### src/rtl/usb_rx_packet_buffer.sv
// usb_rx_packet_buffer
// Packet buffer behind the USB receiver. Captures DATA payload after an OUT
// token and commits it on a clean EOP. Bad, short or overflowing packets are
// rolled back. Committed packets are presented on a show-ahead read port,
// with a last-byte marker on the final byte of each packet.
// Optional feature macro: USB_RXBUF_CRC_TRIM_EN. When defined, the two
// trailing CRC16 bytes are written but left out of the commit.
module usb_rx_packet_buffer #(
    parameter int DEPTH  = 64,
    parameter int ADDR_W = $clog2(DEPTH)
) (
    input  logic            clk,
    input  logic            n_rst,
    input  logic            byte_ready,
    input  logic [7:0]      data_byte,
    input  logic            out_token,
    input  logic            eop_found,
    input  logic            crc_err,
    input  logic            rd_en,
    output logic [7:0]      rd_data,
    output logic            rd_last,
    output logic            pkt_avail,
    output logic [ADDR_W:0] pkt_count,
    output logic            overflow,
    output logic            pkt_dropped
);

    localparam logic [ADDR_W:0]   PTR_ONE = (ADDR_W+1)'(1);
    localparam logic [ADDR_W-1:0] IDX_ONE = ADDR_W'(1);
    localparam logic [ADDR_W:0]   DEPTH_P = (ADDR_W+1)'(DEPTH);
`ifdef USB_RXBUF_CRC_TRIM_EN
    localparam logic [ADDR_W:0]   TRIM    = (ADDR_W+1)'(2);
`else
    localparam logic [ADDR_W:0]   TRIM    = '0;
`endif

    // PID is part of the state set but never entered: the PID byte is
    // consumed by the ARMED -> RECV transition itself.
    typedef enum logic [2:0] {
        ST_IDLE,
        ST_ARMED,
        ST_PID,
        ST_RECV,
        ST_DROP
    } state_t;

    state_t          state;
    logic [ADDR_W:0] wr_ptr;
    logic [ADDR_W:0] commit_ptr;
    logic [ADDR_W:0] rd_ptr;
    logic [ADDR_W:0] spec_len;

    logic [7:0]      mem      [DEPTH];
    logic            last_bit [DEPTH];

    logic [ADDR_W:0]   used;
    logic              full;
    logic              abort_pkt;
    logic              in_recv;
    logic              crc_hit;
    logic              eop_hit;
    logic              wr_byte;
    logic              ovf_hit;
    logic              commit_ok;
    logic              short_hit;
    logic              pop;
    logic              pop_last;
    logic [ADDR_W:0]   commit_next;
    logic [ADDR_W-1:0] last_idx;

    // Read port: only committed bytes are ever visible.
    assign pkt_avail = (rd_ptr != commit_ptr);
    assign rd_data   = pkt_avail ? mem[rd_ptr[ADDR_W-1:0]] : 8'h00;
    assign rd_last   = pkt_avail ? last_bit[rd_ptr[ADDR_W-1:0]] : 1'b0;

    // Decode this cycle's events from pre-edge state, in priority order.
    always_comb begin
        // NOTE: every signal is assigned on every pass, so no latch can be inferred.
        used        = wr_ptr - rd_ptr;
        full        = (used == DEPTH_P);
        abort_pkt   = out_token && (state != ST_IDLE);
        in_recv     = (state == ST_RECV) && !abort_pkt;
        crc_hit     = in_recv && crc_err;
        eop_hit     = in_recv && !crc_err && eop_found;
        wr_byte     = in_recv && !crc_err && !eop_found && byte_ready && !full;
        ovf_hit     = in_recv && !crc_err && !eop_found && byte_ready && full;
        commit_ok   = eop_hit && (spec_len > TRIM);
        short_hit   = eop_hit && !(spec_len > TRIM);
        commit_next = commit_ptr + spec_len - TRIM;
        last_idx    = commit_next[ADDR_W-1:0] - IDX_ONE;
        pop         = rd_en && pkt_avail;
        pop_last    = pop && rd_last;
    end

    // Payload and last-marker storage writes.
    always_ff @(posedge clk) begin
        // NOTE: storage arrays are not reset; pointers define validity and rd_data is masked.
        if (wr_byte) begin
            mem[wr_ptr[ADDR_W-1:0]]      <= data_byte;
            last_bit[wr_ptr[ADDR_W-1:0]] <= 1'b0;
        end
        if (commit_ok) begin
            last_bit[last_idx] <= 1'b1;
        end
    end

    // Packet FSM, pointers, packet counter and status pulses.
    always_ff @(posedge clk) begin
        // NOTE: non-blocking assignments so every register updates from pre-edge values.
        if (!n_rst) begin
            state       <= ST_IDLE;
            wr_ptr      <= '0;
            commit_ptr  <= '0;
            rd_ptr      <= '0;
            spec_len    <= '0;
            pkt_count   <= '0;
            overflow    <= 1'b0;
            pkt_dropped <= 1'b0;
        end else begin
            overflow    <= ovf_hit;
            pkt_dropped <= crc_hit | short_hit;

            if (pop) begin
                rd_ptr <= rd_ptr + PTR_ONE;
            end

            if (commit_ok && !pop_last) begin
                pkt_count <= pkt_count + PTR_ONE;
            end else if (!commit_ok && pop_last) begin
                pkt_count <= pkt_count - PTR_ONE;
            end

            if (abort_pkt) begin
                wr_ptr <= commit_ptr;
                state  <= ST_ARMED;
            end else begin
                case (state)
                    ST_IDLE: begin
                        if (out_token) state <= ST_ARMED;
                    end
                    ST_ARMED: begin
                        if (byte_ready) begin
                            spec_len <= '0;
                            state    <= ST_RECV;
                        end else if (eop_found) begin
                            state <= ST_IDLE;
                        end
                    end
                    ST_RECV: begin
                        if (crc_hit || ovf_hit) begin
                            wr_ptr <= commit_ptr;
                            state  <= ST_DROP;
                        end else if (eop_hit) begin
                            if (commit_ok) begin
                                commit_ptr <= commit_next;
                                wr_ptr     <= commit_next;
                            end else begin
                                wr_ptr <= commit_ptr;
                            end
                            state <= ST_IDLE;
                        end else if (wr_byte) begin
                            wr_ptr   <= wr_ptr + PTR_ONE;
                            spec_len <= spec_len + PTR_ONE;
                        end
                    end
                    ST_DROP: begin
                        if (eop_found) state <= ST_IDLE;
                    end
                    default: state <= ST_IDLE;
                endcase
            end
        end
    end

endmodule

### config.mk
export PLATFORM = asap7
export DESIGN_NAME = usb_rx_packet_buffer
export DESIGN_NICKNAME = d
export VERILOG_FILES = /design/src/rtl/usb_rx_packet_buffer.sv
export SDC_FILE = /design/constraint.sdc
export NUM_CORES = 1
export LEC_CHECK = 0
export ABC_AREA = 1
export BUFFER_PORTS_ARGS = -buffer_cell BUFx3_ASAP7_75t_R
export CORE_ASPECT_RATIO = 0.7
export CORE_UTILIZATION = 60
export CORNER = TC
export CTS_BUF_LIST = BUFx8_ASAP7_75t_R
export CTS_CLUSTER_DIAMETER = 8
export DETAILED_ROUTE_END_ITERATION = 10
export PLACE_DENSITY = 0.85
export SLEW_MARGIN = 15
export SYNTH_ARGS = -nofsm -noshare
export SYNTH_HDL_FRONTEND = slang
export SYNTH_SLANG_ARGS = --single-unit
### constraint.sdc
# times in ps, capacitances in fF
create_clock -name clk -period 1050 [get_ports clk]
set_clock_uncertainty 10 [all_clocks]
set_input_delay 210 -clock clk [delete_from_list [all_inputs] [get_ports clk]]
set_output_delay 210 -clock clk [all_outputs]
set_load 3 [all_outputs]
Word level (Yosys, flattened, before mapping)
Memory sizes are Yosys's and may differ from the RTL's. A register that Yosys moved wholly into a read port is not among the register bits.
Index checks and enable logic that the tools add are counted.
{"block": "totals", "ramBits": 576, "memories": 2, "inputBits": 15, "regBits": 40}
{"block": "op_classes", "mux": 33, "bitwise": 4, "n_lt_le_gt_ge": 1, "eq_ne": 13, "add_sub_neg": 8, "n_reduce_logical": 36}
{"name": "mem", "words": 64, "word_bits": 8, "rd": 1, "rd_ports_with_merged_regs": 1, "wr": 1, "line_no": "53", "text": "logic [7:0] mem [DEPTH];"}
{"name": "last_bit", "words": 64, "word_bits": 1, "rd": 1, "rd_ports_with_merged_regs": 1, "wr": 1, "line_no": "54", "text": "logic last_bit [DEPTH];"}
{"op": "2-to-1 mux 7 bit", "n": 12}
{"op": "2-to-1 mux 6 bit", "n": 5}
{"op": "adder 7 x 1 -> 7 bit, second input constant", "n": 4}
{"op": "logical AND 1 bit", "n": 15}
{"op": "2-to-1 mux 3 bit", "n": 5}
{"op": "case mux 7 bit (2 select lines)", "n": 1}
{"op": "case mux 3 bit (4 select lines)", "n": 1}
{"op": "!= test 2 bit, second input constant", "n": 5}
{"op": "2-to-1 mux 1 bit", "n": 8}
{"op": "2-to-1 mux 8 bit", "n": 1}
{"op": "adder 7 bit", "n": 1}
{"op": "== test 7 bit, second input constant", "n": 1}
{"op": "> comparator 7 x 1 -> 1 bit, second input constant", "n": 1}
{"op": "zero test 1 bit", "n": 7}
{"op": "!= test 7 bit", "n": 1}
{"op": "subtractor 7 x 1 -> 7 bit, second input constant", "n": 1}
{"op": "subtractor 7 bit", "n": 1}
{"op": "AND reduction 2 bit", "n": 3}
{"op": "AND reduction 6 bit", "n": 1}
{"op": "nonzero test 2 bit", "n": 3}
{"op": "subtractor 6 x 1 -> 6 bit, second input constant", "n": 1}
{"op": "!= test 4 x 3 -> 1 bit, second input constant", "n": 1}
{"op": "AND reduction 4 bit", "n": 1}
{"op": "nonzero test 4 bit", "n": 1}
{"op": "12 further kinds", "n": 14}

Longest topological paths before layout
Gate-level depths: netlist of the first run.
{"block": "depth", "word_depth": 13, "mapped_depth": 19, "mapped_depth_nobuf": 18}

Worst setup path after synthesis of the first run
OpenSTA, ideal clock, no wires.
{"block": "synth_timing", "kind": "reg-to-output", "from": "register with a tool-made name", "to": "output port rd_data[3]", "stages_incl_launch_ff": 13, "slack_ps": 461.1, "t_required_ps": 830.0, "arrival_time_ps": 368.9, "n_path_buf": 5, "cell_sequence": "DFFHQNx1 BUFx6f BUFx6f BUFx2 BUFx2 BUFx2 AO21x1 AO21x1 AO21x1 AO21x1 AO21x1 AO21x1 AOI21x1"}
{"item": "to (decl)", "line_no": "20", "text": "output logic [7:0] rd_data,"}

==> results.md, run 1 <==
- Synth warn: 1
- Inst Count DP: 3580
- Most common cell after layout, fill and taps aside: AO21x1
- Most frequent cells in the layout: AO21x1, NOR2x1, DFFHQNx1
- Hold EP: mem[2][5]
- Slowest Stage Delay on Critical Path: 123 ps
- CTS resizes: 0
- CTS sink cnt: ~620
- Drt first pass iters: 4
- # DRC: 0
- Post-Synthesis Cells: 3605
- Yosys reg bits: approximately 620
- CP Max Fanout: 94
- Final core occ: between 60 and 70%
- Max Buffers Root-to-Sink: 3
- CP most frequent cell: AO21x1
- Overflow after GRT: 0
- M3 Track Usage GR: 23.4%
- Via count: 30800
- Die Footprint: 856 um2
- Post-CTS setup buffers: 0
- Die W: 34.5 um
- Syn-to-layout area delta: 1.62%
- Final setup violation count: 0
- Latest clock arrival within the worst-skew pair: 93 ps
- Combinational power share: 3.8%
- Cell Int Power: 1010 uW
- Post-synth top area cell: DFFHQNx1
- Final instance area: 452 um2
- Starting Density: 60.3%
- FP Rows: 84
- Cell Pwr Density: 2870 nW/um2
- Die Y: 24.8 um
- Routed WL: 9370 um
- Placed cell area: 433 um2
- GPL Wtd Cong: 0.588
- Hold Buf Count CTS: 0
- WL per Instance: 2.53 um
- Gr busiest metal: M2
- Failing checks: max-slew violations
- Tightest Hold Check Type: flip-flop to flip-flop
- First-pass GRT wire length: 14300 um
- Root Driver: BUFx8
- Fill cell count: 3727
- Clk pin slew, worst setup/hold paths: approximately 16 ps
- Antenna Nets Post-Route: 0
- Netlist cell types: 42
- Worst reg-to-reg path cell count: 19
- Crit path DAT: 783 ps
- Nets: 3466
- Tcrit/Tclk final: 95.5%
- Status: complete, but fails checks
- Core Area: 737 um2
- CTS tree: built
- DP Wirelength: 5700 um
- CP max-delay cell: DFFHQNx3
- Static leakage: 0.466 uW
- M2 usage: 33.7%
- Finished Layout Cells: ~3700
- Hold WS: between 50 and 60 ps
- Pins Over Slew Limit: between 100 and 150
- Setup TNS Final: 0 ps
- R2R Setup Slk: 236 ps
- Max Cap Viol: 0
- Share of cells above drive strength 1: between 10% and 20%
- Req. time, crit path: 830 ps
- IO Pins: 34
- Synthesized cell area: 445 um2
- Vias in the first global route: 26800
- Fin. Hold Viols: 0
- Rel. slew slack: -80.3%
- R2R Path End: pkt_count[6]
- Via/cell ratio: between 8 and 9
- Psw: 285 uW
- CTS H-tree lvls: 3
- Register area share after synthesis: 40.8%
- Number of port buffers: 33
- Dominant cells by area after synthesis: DFFHQNx1, AO21x1, NOR2x1, BUFx2, AOI21x1
- Clk pwr share: 41.3%
- Final Critical Period: 1003 ps
- Synth top area share: between 40% and 50%
- GRT Total Usage: 12.9%
- Sequential share of power: 54.9%
- Fmax achieved: between 900 and 1000 MHz
- Sw frac: 22.0%
- RSZ-0062 raised after global routing: no
- Worst vdd ir: 1.98 mV
- Setup CP Type: flip-flop to primary output
- ANT cells: 0
- Element type at the critical path end: primary output
- Hold_sp: mem[2][5]
- Starting DRT DRC Count: 890
- Worst-margin pin slew: 577 ps
- CP startpoint kind: flip-flop
- Largest net degree at the start of global routing: 166
- Net Count, Synth: 3625
- Hold path depth: 2
- Clock buffers created by TritonCTS: 70
- Avg Inst Size Synth: approximately 0.12 um2
- Crit-path cells: BUFx10 > BUFx24 > BUFx24 > BUFx6f > AO21x1 > AO21x1 > OA21x2 > NAND2x1 > AO32x1 > NAND2x1 > AO21x1 > AOI21x1 > BUFx3
- GR Util M4: under 10%
worst max-delay path, delay by kind of cell (launching register included):
kind | cells | cell delay (ps)
AND/OR/NAND/NOR | 2 | 21
AO/OA/AOI/OAI | 6 | 164
flip-flops | 1 | 123
buffers and inverters | 5 | 242
power by group through the flow:
stage,registers [uW],clock network [uW],logic [uW]
finish,711,535,49.1
global route,710,557,51.0
CTS,711,533,48.7
detailed placement,733,0,48.5
global placement,733,0,48.1
floorplan,731,0,45.7
routing by layer:
metal	routed length (um)	share of wire, %	vias up
M1	-	-	11700
M2	3620	39	16600
M3	4110	44	2312
M4	1490	16	178
M5	160	1.7	0
M6	0	0	0
M7	0	0	-
stage by stage:
step / power [uW] / setup slack (ps)
final: 1290 / 47.4
after floorplan: 777 / 461
after CTS: 1290 / 168
after global placement: 781 / 280
after global routing: 1320 / 101
after detailed placement: 782 / 265
registers in the layout (all words and copies together), names as in the netlist, 3 cells and up, named ones only:
| register | cells |
|---|---|
| mem | 512 |
| wr_ptr | 7 |
| spec_len | 7 |
| rd_ptr | 7 |
| state | 3 |
| last_bit | 64 |
| pkt_count | 7 |
| commit_ptr | 7 |
worst max path at each step:
stage,to,slack (ps),depth (start not counted)
final,rd_data[5],47,13
after global routing,rd_data[5],101,13
after CTS,rd_data[5],168,11
after detailed placement,rd_data[0],265,11
after global placement,rd_data[0],280,11
after floorplan,rd_data[3],461,12
synthesized netlist by cell type (all sizes together):
cell type / count
AND5: 1
NOR3: 1
BUF: 282
OR3: 12
AOI221: 1
OR2: 6
AO32: 2
XOR2: 16
NOR2: 719
AND4: 5
OR4: 3
AND2: 65
AO221: 2
NAND2: 88
OA21: 64
OAI21: 63
AOI21: 64
OAI22: 1
AO22: 2
AO21: 1314
FA: 5
INV: 171
AND3: 54
XNOR2: 16
DFFHQN: 622
NAND3: 3
OA22: 1
AOI211: 14
OA211: 8
final cells by class:
cell class                 count  area (um2)  share of cell area [%]
multi-input combinational   2530         233                    51.5
sequential                   622         181                    40.2
clock buffer                  87        15.2                    3.37
inverter                     171        7.87                    1.74
timing repair buffer          51        6.62                    1.47
tap                          211        6.15                    1.36
clock inverter                33        1.65                   0.365
cells by family after synthesis:
group	synth area share (%)
DFF	40.8
AOI/OAI and AO/OA	31.7
xor gates and xnor gates	1.16
adders and majority gates	0.230
buffers and inverters	6.83
and+or+nand+nor	19.3
(Power assumes the default switching activity.)
==> inputs of run 2 (changes only) <==
--- a/config.mk
+++ b/config.mk
@@ -14,6 +14,7 @@
 export CTS_CLUSTER_DIAMETER = 8
 export DETAILED_ROUTE_END_ITERATION = 10
 export PLACE_DENSITY = 0.85
+export RECOVER_POWER = 50
 export SLEW_MARGIN = 15
 export SYNTH_ARGS = -nofsm -noshare
 export SYNTH_HDL_FRONTEND = slang
==> results.md, run 2 (synthesis gave the netlist of run 1 again) <==
- Failing checks: max-slew violations
- WL per Instance: 2.53 um
- Fmax achieved: approximately 990 MHz
- CTS H-tree lvls: 3
- Via/cell ratio: 8.31
- Latest clock arrival within the worst-skew pair: roughly 90 ps
- Rel. slew slack: -86.9%
- Wl on M2: between 3000 and 4000 um
- CP max-delay cell: DFFHQNx3
- Finished Layout Cells: 3705
- CTS resizes: 0
- Max reg flops: a little over 500
- FP Rows: 84
- Final Critical Period: 1005 ps
- Vias in the first global route: roughly 27000
- Total Power: 1290 uW
- Nets: 3466
- CTS sink cnt: 622
- Crit path DAT: slightly below 800 ps
- Drt first pass iters: 4
- Post-CTS setup buffers: 0
- Syn-to-layout area delta: 1.52%
- Setup TNS Final: 0 ps
- Routed WL: around 9400 um
- Max Buffers Root-to-Sink: 3
- Crit-path cells: BUFx10 > BUFx24 > BUFx24 > BUFx6f > AO21x1 > AO21x1 > OA21x2 > NAND2x1 > AO32x1 > NAND2x1 > AO21x1 > AOI21x1 > BUFx3
- Root Driver: BUFx8
- GRT Total Usage: between 10% and 20%
- Die Footprint: 856 um2
- Inst Count DP: 3580
- Share of cells above drive strength 1: about a tenth
- Sw frac: 22.0%
- Placed cell area: 433 um2
- First-pass GRT wire length: 14300 um
- IO Pins: 34
- Combinational power share: 3.8%
- M3 wire len: 4090 um
- Overflow after GRT: 0
- Cell Int Power: 1010 uW
- Via count: about 31000
- Cell Pwr Density: 2870 nW/um2
- Status: complete, but fails checks
- CTS tree: built
- Static leakage: between 0.4 and 0.5 uW
- Clk pwr share: ~41%
- Tcrit/Tclk final: about 96%
- Final instance area: 451 um2
- Clk pin slew, worst setup/hold paths: 16 ps
- Worst reg-to-reg path cell count: 19
- Fin. Hold Viols: 0
- Antenna Nets Post-Route: 0
- Max Cap Viol: 0
- Max layer used: M6
- CP Max Fanout: between 90 and 100
- Clock buffers created by TritonCTS: 70
- Starting DRT DRC Count: about 860
- Tightest Hold Check Type: flip-flop to flip-flop
- # DRC: 0
- Setup CP Type: flip-flop to primary output
- R2R Path End: pkt_count[6]
- Worst-margin pin slew: 598 ps
- GPL Wtd Cong: 0.588
- Element type at the critical path end: primary output
- Final setup violation count: 0
- Number of port buffers: 33
- Hold path depth: 2
- Slowest Stage Delay on Critical Path: 119 ps
- Hold_sp: mem[2][5]
- CP Buf/Inv Count: 5
- R2R Setup Slk: 219 ps
- Largest net degree at the start of global routing: 166
- Req. time, crit path: 830 ps
- Psw: around 280 uW
- Sequential share of power: 54.9%
- Routed length on M4: 1460 um
- CP delay by family, top: buffers and inverters
- Core Area: between 700 and 800 um2
- DP Wirelength: approximately 5700 um
- Die W: approximately 35 um
- Most common cell after layout, fill and taps aside: AO21x1
- Most frequent cells in the layout: AO21x1, NOR2x1, DFFHQNx1
- RSZ-0062 raised after global routing: no
- Starting Density: approximately 60%
- ANT cells: 0
- Hold EP: mem[2][5]
- Pins Over Slew Limit: between 100 and 150
- CP startpoint kind: flip-flop
- CP most frequent cell: AO21x1
- Hold Buf Count CTS: 0
- Final core occ: 61.2%
- Worst vdd ir: 1.98 mV
- Die Y: approximately 25 um
run 2: routing by layer:
layer | vias up | track usage (%)
M1 | 11700 | -
M2 | 16600 | 33.7
M3 | 2295 | 23.4
M4 | 168 | 4.39
M5 | 2 | 1.86
M6 | 0 | 0
M7 | - | 0
run 2: worst register-to-register path, stage delays in order, from the launching register on:
cell	delay [ps]
DFFHQNx3	119
BUFx10	118
BUFx24	35
BUFx24	83
NOR2x1	65
AOI211x1	20
NOR2x1	26
OAI21x1	13
AOI21x1	27
OAI21x1	17
AOI21x1	44
NOR2x2	58
FAx1	69
INVx1	27
AOI21x1	26
NAND2x1	14
NOR2x1	13
OAI21x1	12
NAND2x1	16
AOI21x1	10
run 2: how the worst max path moves through the flow:
| stage | from | endpoint | slack, ps | cells after the start |
|---|---|---|---|---|
| 2_1_floorplan | flip-flop | rd_data[3] | 461 | 12 |
| 3_3_place_gp | flip-flop | rd_data[0] | 280 | 11 |
| 3_5_place_dp | flip-flop | rd_data[0] | 265 | 11 |
| 4_1_cts | flip-flop | rd_data[5] | 168 | 11 |
| 5_1_grt | flip-flop | rd_data[5] | 101 | 13 |
| 6_report | flip-flop | rd_data[5] | 45 | 13 |
run 2: metrics by stage:
stage	hold WS, ps	setup slack (ps)
2_1_floorplan	53.8	461
3_3_place_gp	55.0	280
3_5_place_dp	55.6	265
4_1_cts	55.8	168
5_1_grt	58.3	101
6_report	55.9	44.7
run 2: power groups by stage:
stage / Combinational [uW] / Sequential (uW) / Clock, uW
after floorplan: 45.7 / 731 / 0
after global placement: 48.1 / 733 / 0
after detailed placement: 48.5 / 733 / 0
after CTS: 48.7 / 711 / 533
after global routing: 50.8 / 710 / 557
final: 49.0 / 711 / 534
run 2: area by class of cell:
class	instances	area [um2]
fill	3731	286
clock buffer	87	15.2
timing repair buffer	51	6.47
tap	211	6.15
sequential	622	181
clock inverter	33	1.65
multi-input combinational	2530	233
inverter	171	7.79
==> inputs of run 3 (changes only) <==
--- a/config.mk
+++ b/config.mk
@@ -6,14 +6,17 @@
 export NUM_CORES = 1
 export LEC_CHECK = 0
 export ABC_AREA = 1
+export ABC_CLOCK_PERIOD_IN_PS = 1050
 export BUFFER_PORTS_ARGS = -buffer_cell BUFx3_ASAP7_75t_R
-export CORE_ASPECT_RATIO = 0.7
-export CORE_UTILIZATION = 60
+export CELL_PAD_IN_SITES_DETAIL_PLACEMENT = 0
+export CELL_PAD_IN_SITES_GLOBAL_PLACEMENT = 1
+export CORE_ASPECT_RATIO = 1.5
+export CORE_UTILIZATION = 56
 export CORNER = TC
 export CTS_BUF_LIST = BUFx8_ASAP7_75t_R
 export CTS_CLUSTER_DIAMETER = 8
 export DETAILED_ROUTE_END_ITERATION = 10
-export PLACE_DENSITY = 0.85
+export PLACE_DENSITY = 0.95
 export RECOVER_POWER = 50
 export SLEW_MARGIN = 15
 export SYNTH_ARGS = -nofsm -noshare
==> results.md, run 3 (synthesis gave the netlist of run 1 again) <==
- CP startpoint kind: flip-flop
- Tightest Hold Check Type: flip-flop to flip-flop
- CTS resizes: 0
- CTS sink cnt: 622
- Failing checks: max-slew violations
- Most frequent cells in the layout: AO21x1, NOR2x1, DFFHQNx1
- Element type at the critical path end: primary output
- CTS H-tree lvls: 3
- Vias in the first global route: 27200
- FP Rows: 127
- Sequential share of power: 54.8%
- Starting DRT DRC Count: 718
- Max reg flops: just over 500
- Die W: 25.0 um
- # DRC: 0
- Hold Buf Count CTS: 0
- Rel. slew slack: -39.3%
- Fill cell count: about 4100
- Overflow after GRT: 0
- Worst vdd ir: 1.04 mV
- Worst-margin pin slew: 446 ps
- Drt first pass iters: 4
- Root Driver: BUFx8
- Antenna Nets Post-Route: 0
- Max Buffers Root-to-Sink: 3
- R2R Path Start: spec_len[4]
- Die Y: 36.5 um
- Starting Density: 56.5%
- Fmax achieved: 1130 MHz
- Worst reg-to-reg path cell count: 14
- Slowest Stage Delay on Critical Path: between 100 and 150 ps
- Setup TNS Final: 0 ps
- IO Pins: 34
- Syn-to-layout area delta: 1.52%
- CP most frequent cell: NAND2x1
- Via count: 30100
- First-pass GRT wire length: between 10000 and 15000 um
- Max Cap Viol: 0
- Total Power: roughly 1300 uW
- Number of port buffers: 33
- Die Footprint: between 900 and 1000 um2
- Clk pwr share: 41.3%
- R2R Path End: pkt_count[6]
- CTS tree: built
- Crit path DAT: 667 ps
- GRT Total Usage: 12.7%
- Routed WL: just under 10000 um
- Setup CP Type: flip-flop to primary output
- CP Max Fanout: 107
- GPL Wtd Cong: 0.587
- Share of cells above drive strength 1: between 10% and 20%
- Most common cell after layout, fill and taps aside: AO21x1
- Status: complete, but fails checks
- Clock buffers created by TritonCTS: 70
- Cell Pwr Density: 2870 nW/um2
- Crit-path cells: BUFx10 > AND2x2 > OA21x2 > NAND2x1 > AO32x1 > NAND2x1 > AO21x1 > AOI21x1 > BUFx3
- Core Area: roughly 800 um2
- Post-CTS setup buffers: 0
- Pins Over Slew Limit: 69
- R2R Setup Slk: 253 ps
- Tcrit/Tclk final: between 80% and 90%
- DP Wirelength: 5930 um
- Cell Int Power: slightly above 1000 uW
- Final setup violation count: 0
- Fin. Hold Viols: 0
- Req. time, crit path: 830 ps
- Via/cell ratio: 8.05
- CP max-delay cell: DFFHQNx3
- Psw: 289 uW
- RSZ-0062 raised after global routing: no
- WL per Instance: 2.61 um
- Largest net degree at the start of global routing: 169
- Static leakage: 0.460 uW
- Latest clock arrival within the worst-skew pair: 92 ps
- Sw frac: 22.3%
- Clk pin slew, worst setup/hold paths: ~16 ps
- Final Critical Period: 887 ps
- Nets: approximately 3500
- Hold path depth: 2
- Combinational power share: between 3 and 4%
- ANT cells: 0
- Hold_sp: mem[1][5]
- Hold EP: mem[1][5]
[run 3: cell count changes in the layout (fill, tap and decap cells not counted), sizes merged]
cell  before  now
BUF      138  133
INV      204  205
[run 3: power by group through the flow]
stage | clock, uW | sequential (uW) | combinational [uW]
after floorplan | 0 | 731 | 45.7
after global placement | 0 | 733 | 49.6
after detailed placement | 0 | 733 | 49.8
after CTS | 534 | 711 | 49.9
after global routing | 558 | 710 | 52.0
final | 535 | 711 | 50.1
[run 3: routing by layer]
| layer | vias to the layer above | track usage [%] | wire [um] |
|---|---|---|---|
| M1 | 11700 | - | - |
| M3 | 1538 | 29.3 | 5380 |
| M7 | - | 0.0902 | 8 |
| M5 | 2 | 2.97 | 259 |
| M4 | 171 | 1.62 | 753 |
| M2 | 16700 | 26.9 | 3360 |
| M6 | 2 | 0 | 0 |
[run 3: how the worst max path moves through the flow]
stage	end	slack, ps	cells after the start
final	rd_data[5]	163	9
after global routing	rd_data[1]	155	11
after CTS	rd_data[6]	215	10
after detailed placement	rd_data[6]	315	10
after global placement	rd_data[6]	316	10
after floorplan	rd_data[3]	461	12
[run 3: final cells by class]
cell class	instances	area, um2	share of cell area [%]
tap	254	7.41	1.64
clock buffer	86	15.0	3.33
timing repair buffer	47	5.25	1.16
sequential	622	181	40.2
clock inverter	34	1.79	0.397
multi-input combinational	2530	233	51.5
inverter	171	7.79	1.73
[run 3: worst max-delay path: cells and delay by family (launching register included)]
kind	cells	cell delay, ps
AOI/OAI and AO/OA	4	110
buffers and inverters	2	91
DFF	1	120
and+or+nand+nor	3	106
[run 3: metrics by stage]
step	worst slack, ps	cell area (um2)	instances	util, %	hold WS [ps]
finish	163	451	3744	57.3	55.8
global route	155	451	3744	57.3	57.6
CTS	215	451	3742	57.3	55.8
detailed placement	315	434	3622	55.2	55.0
global placement	316	434	3622	55.2	55.2
floorplan	461	445	3605	-	53.8
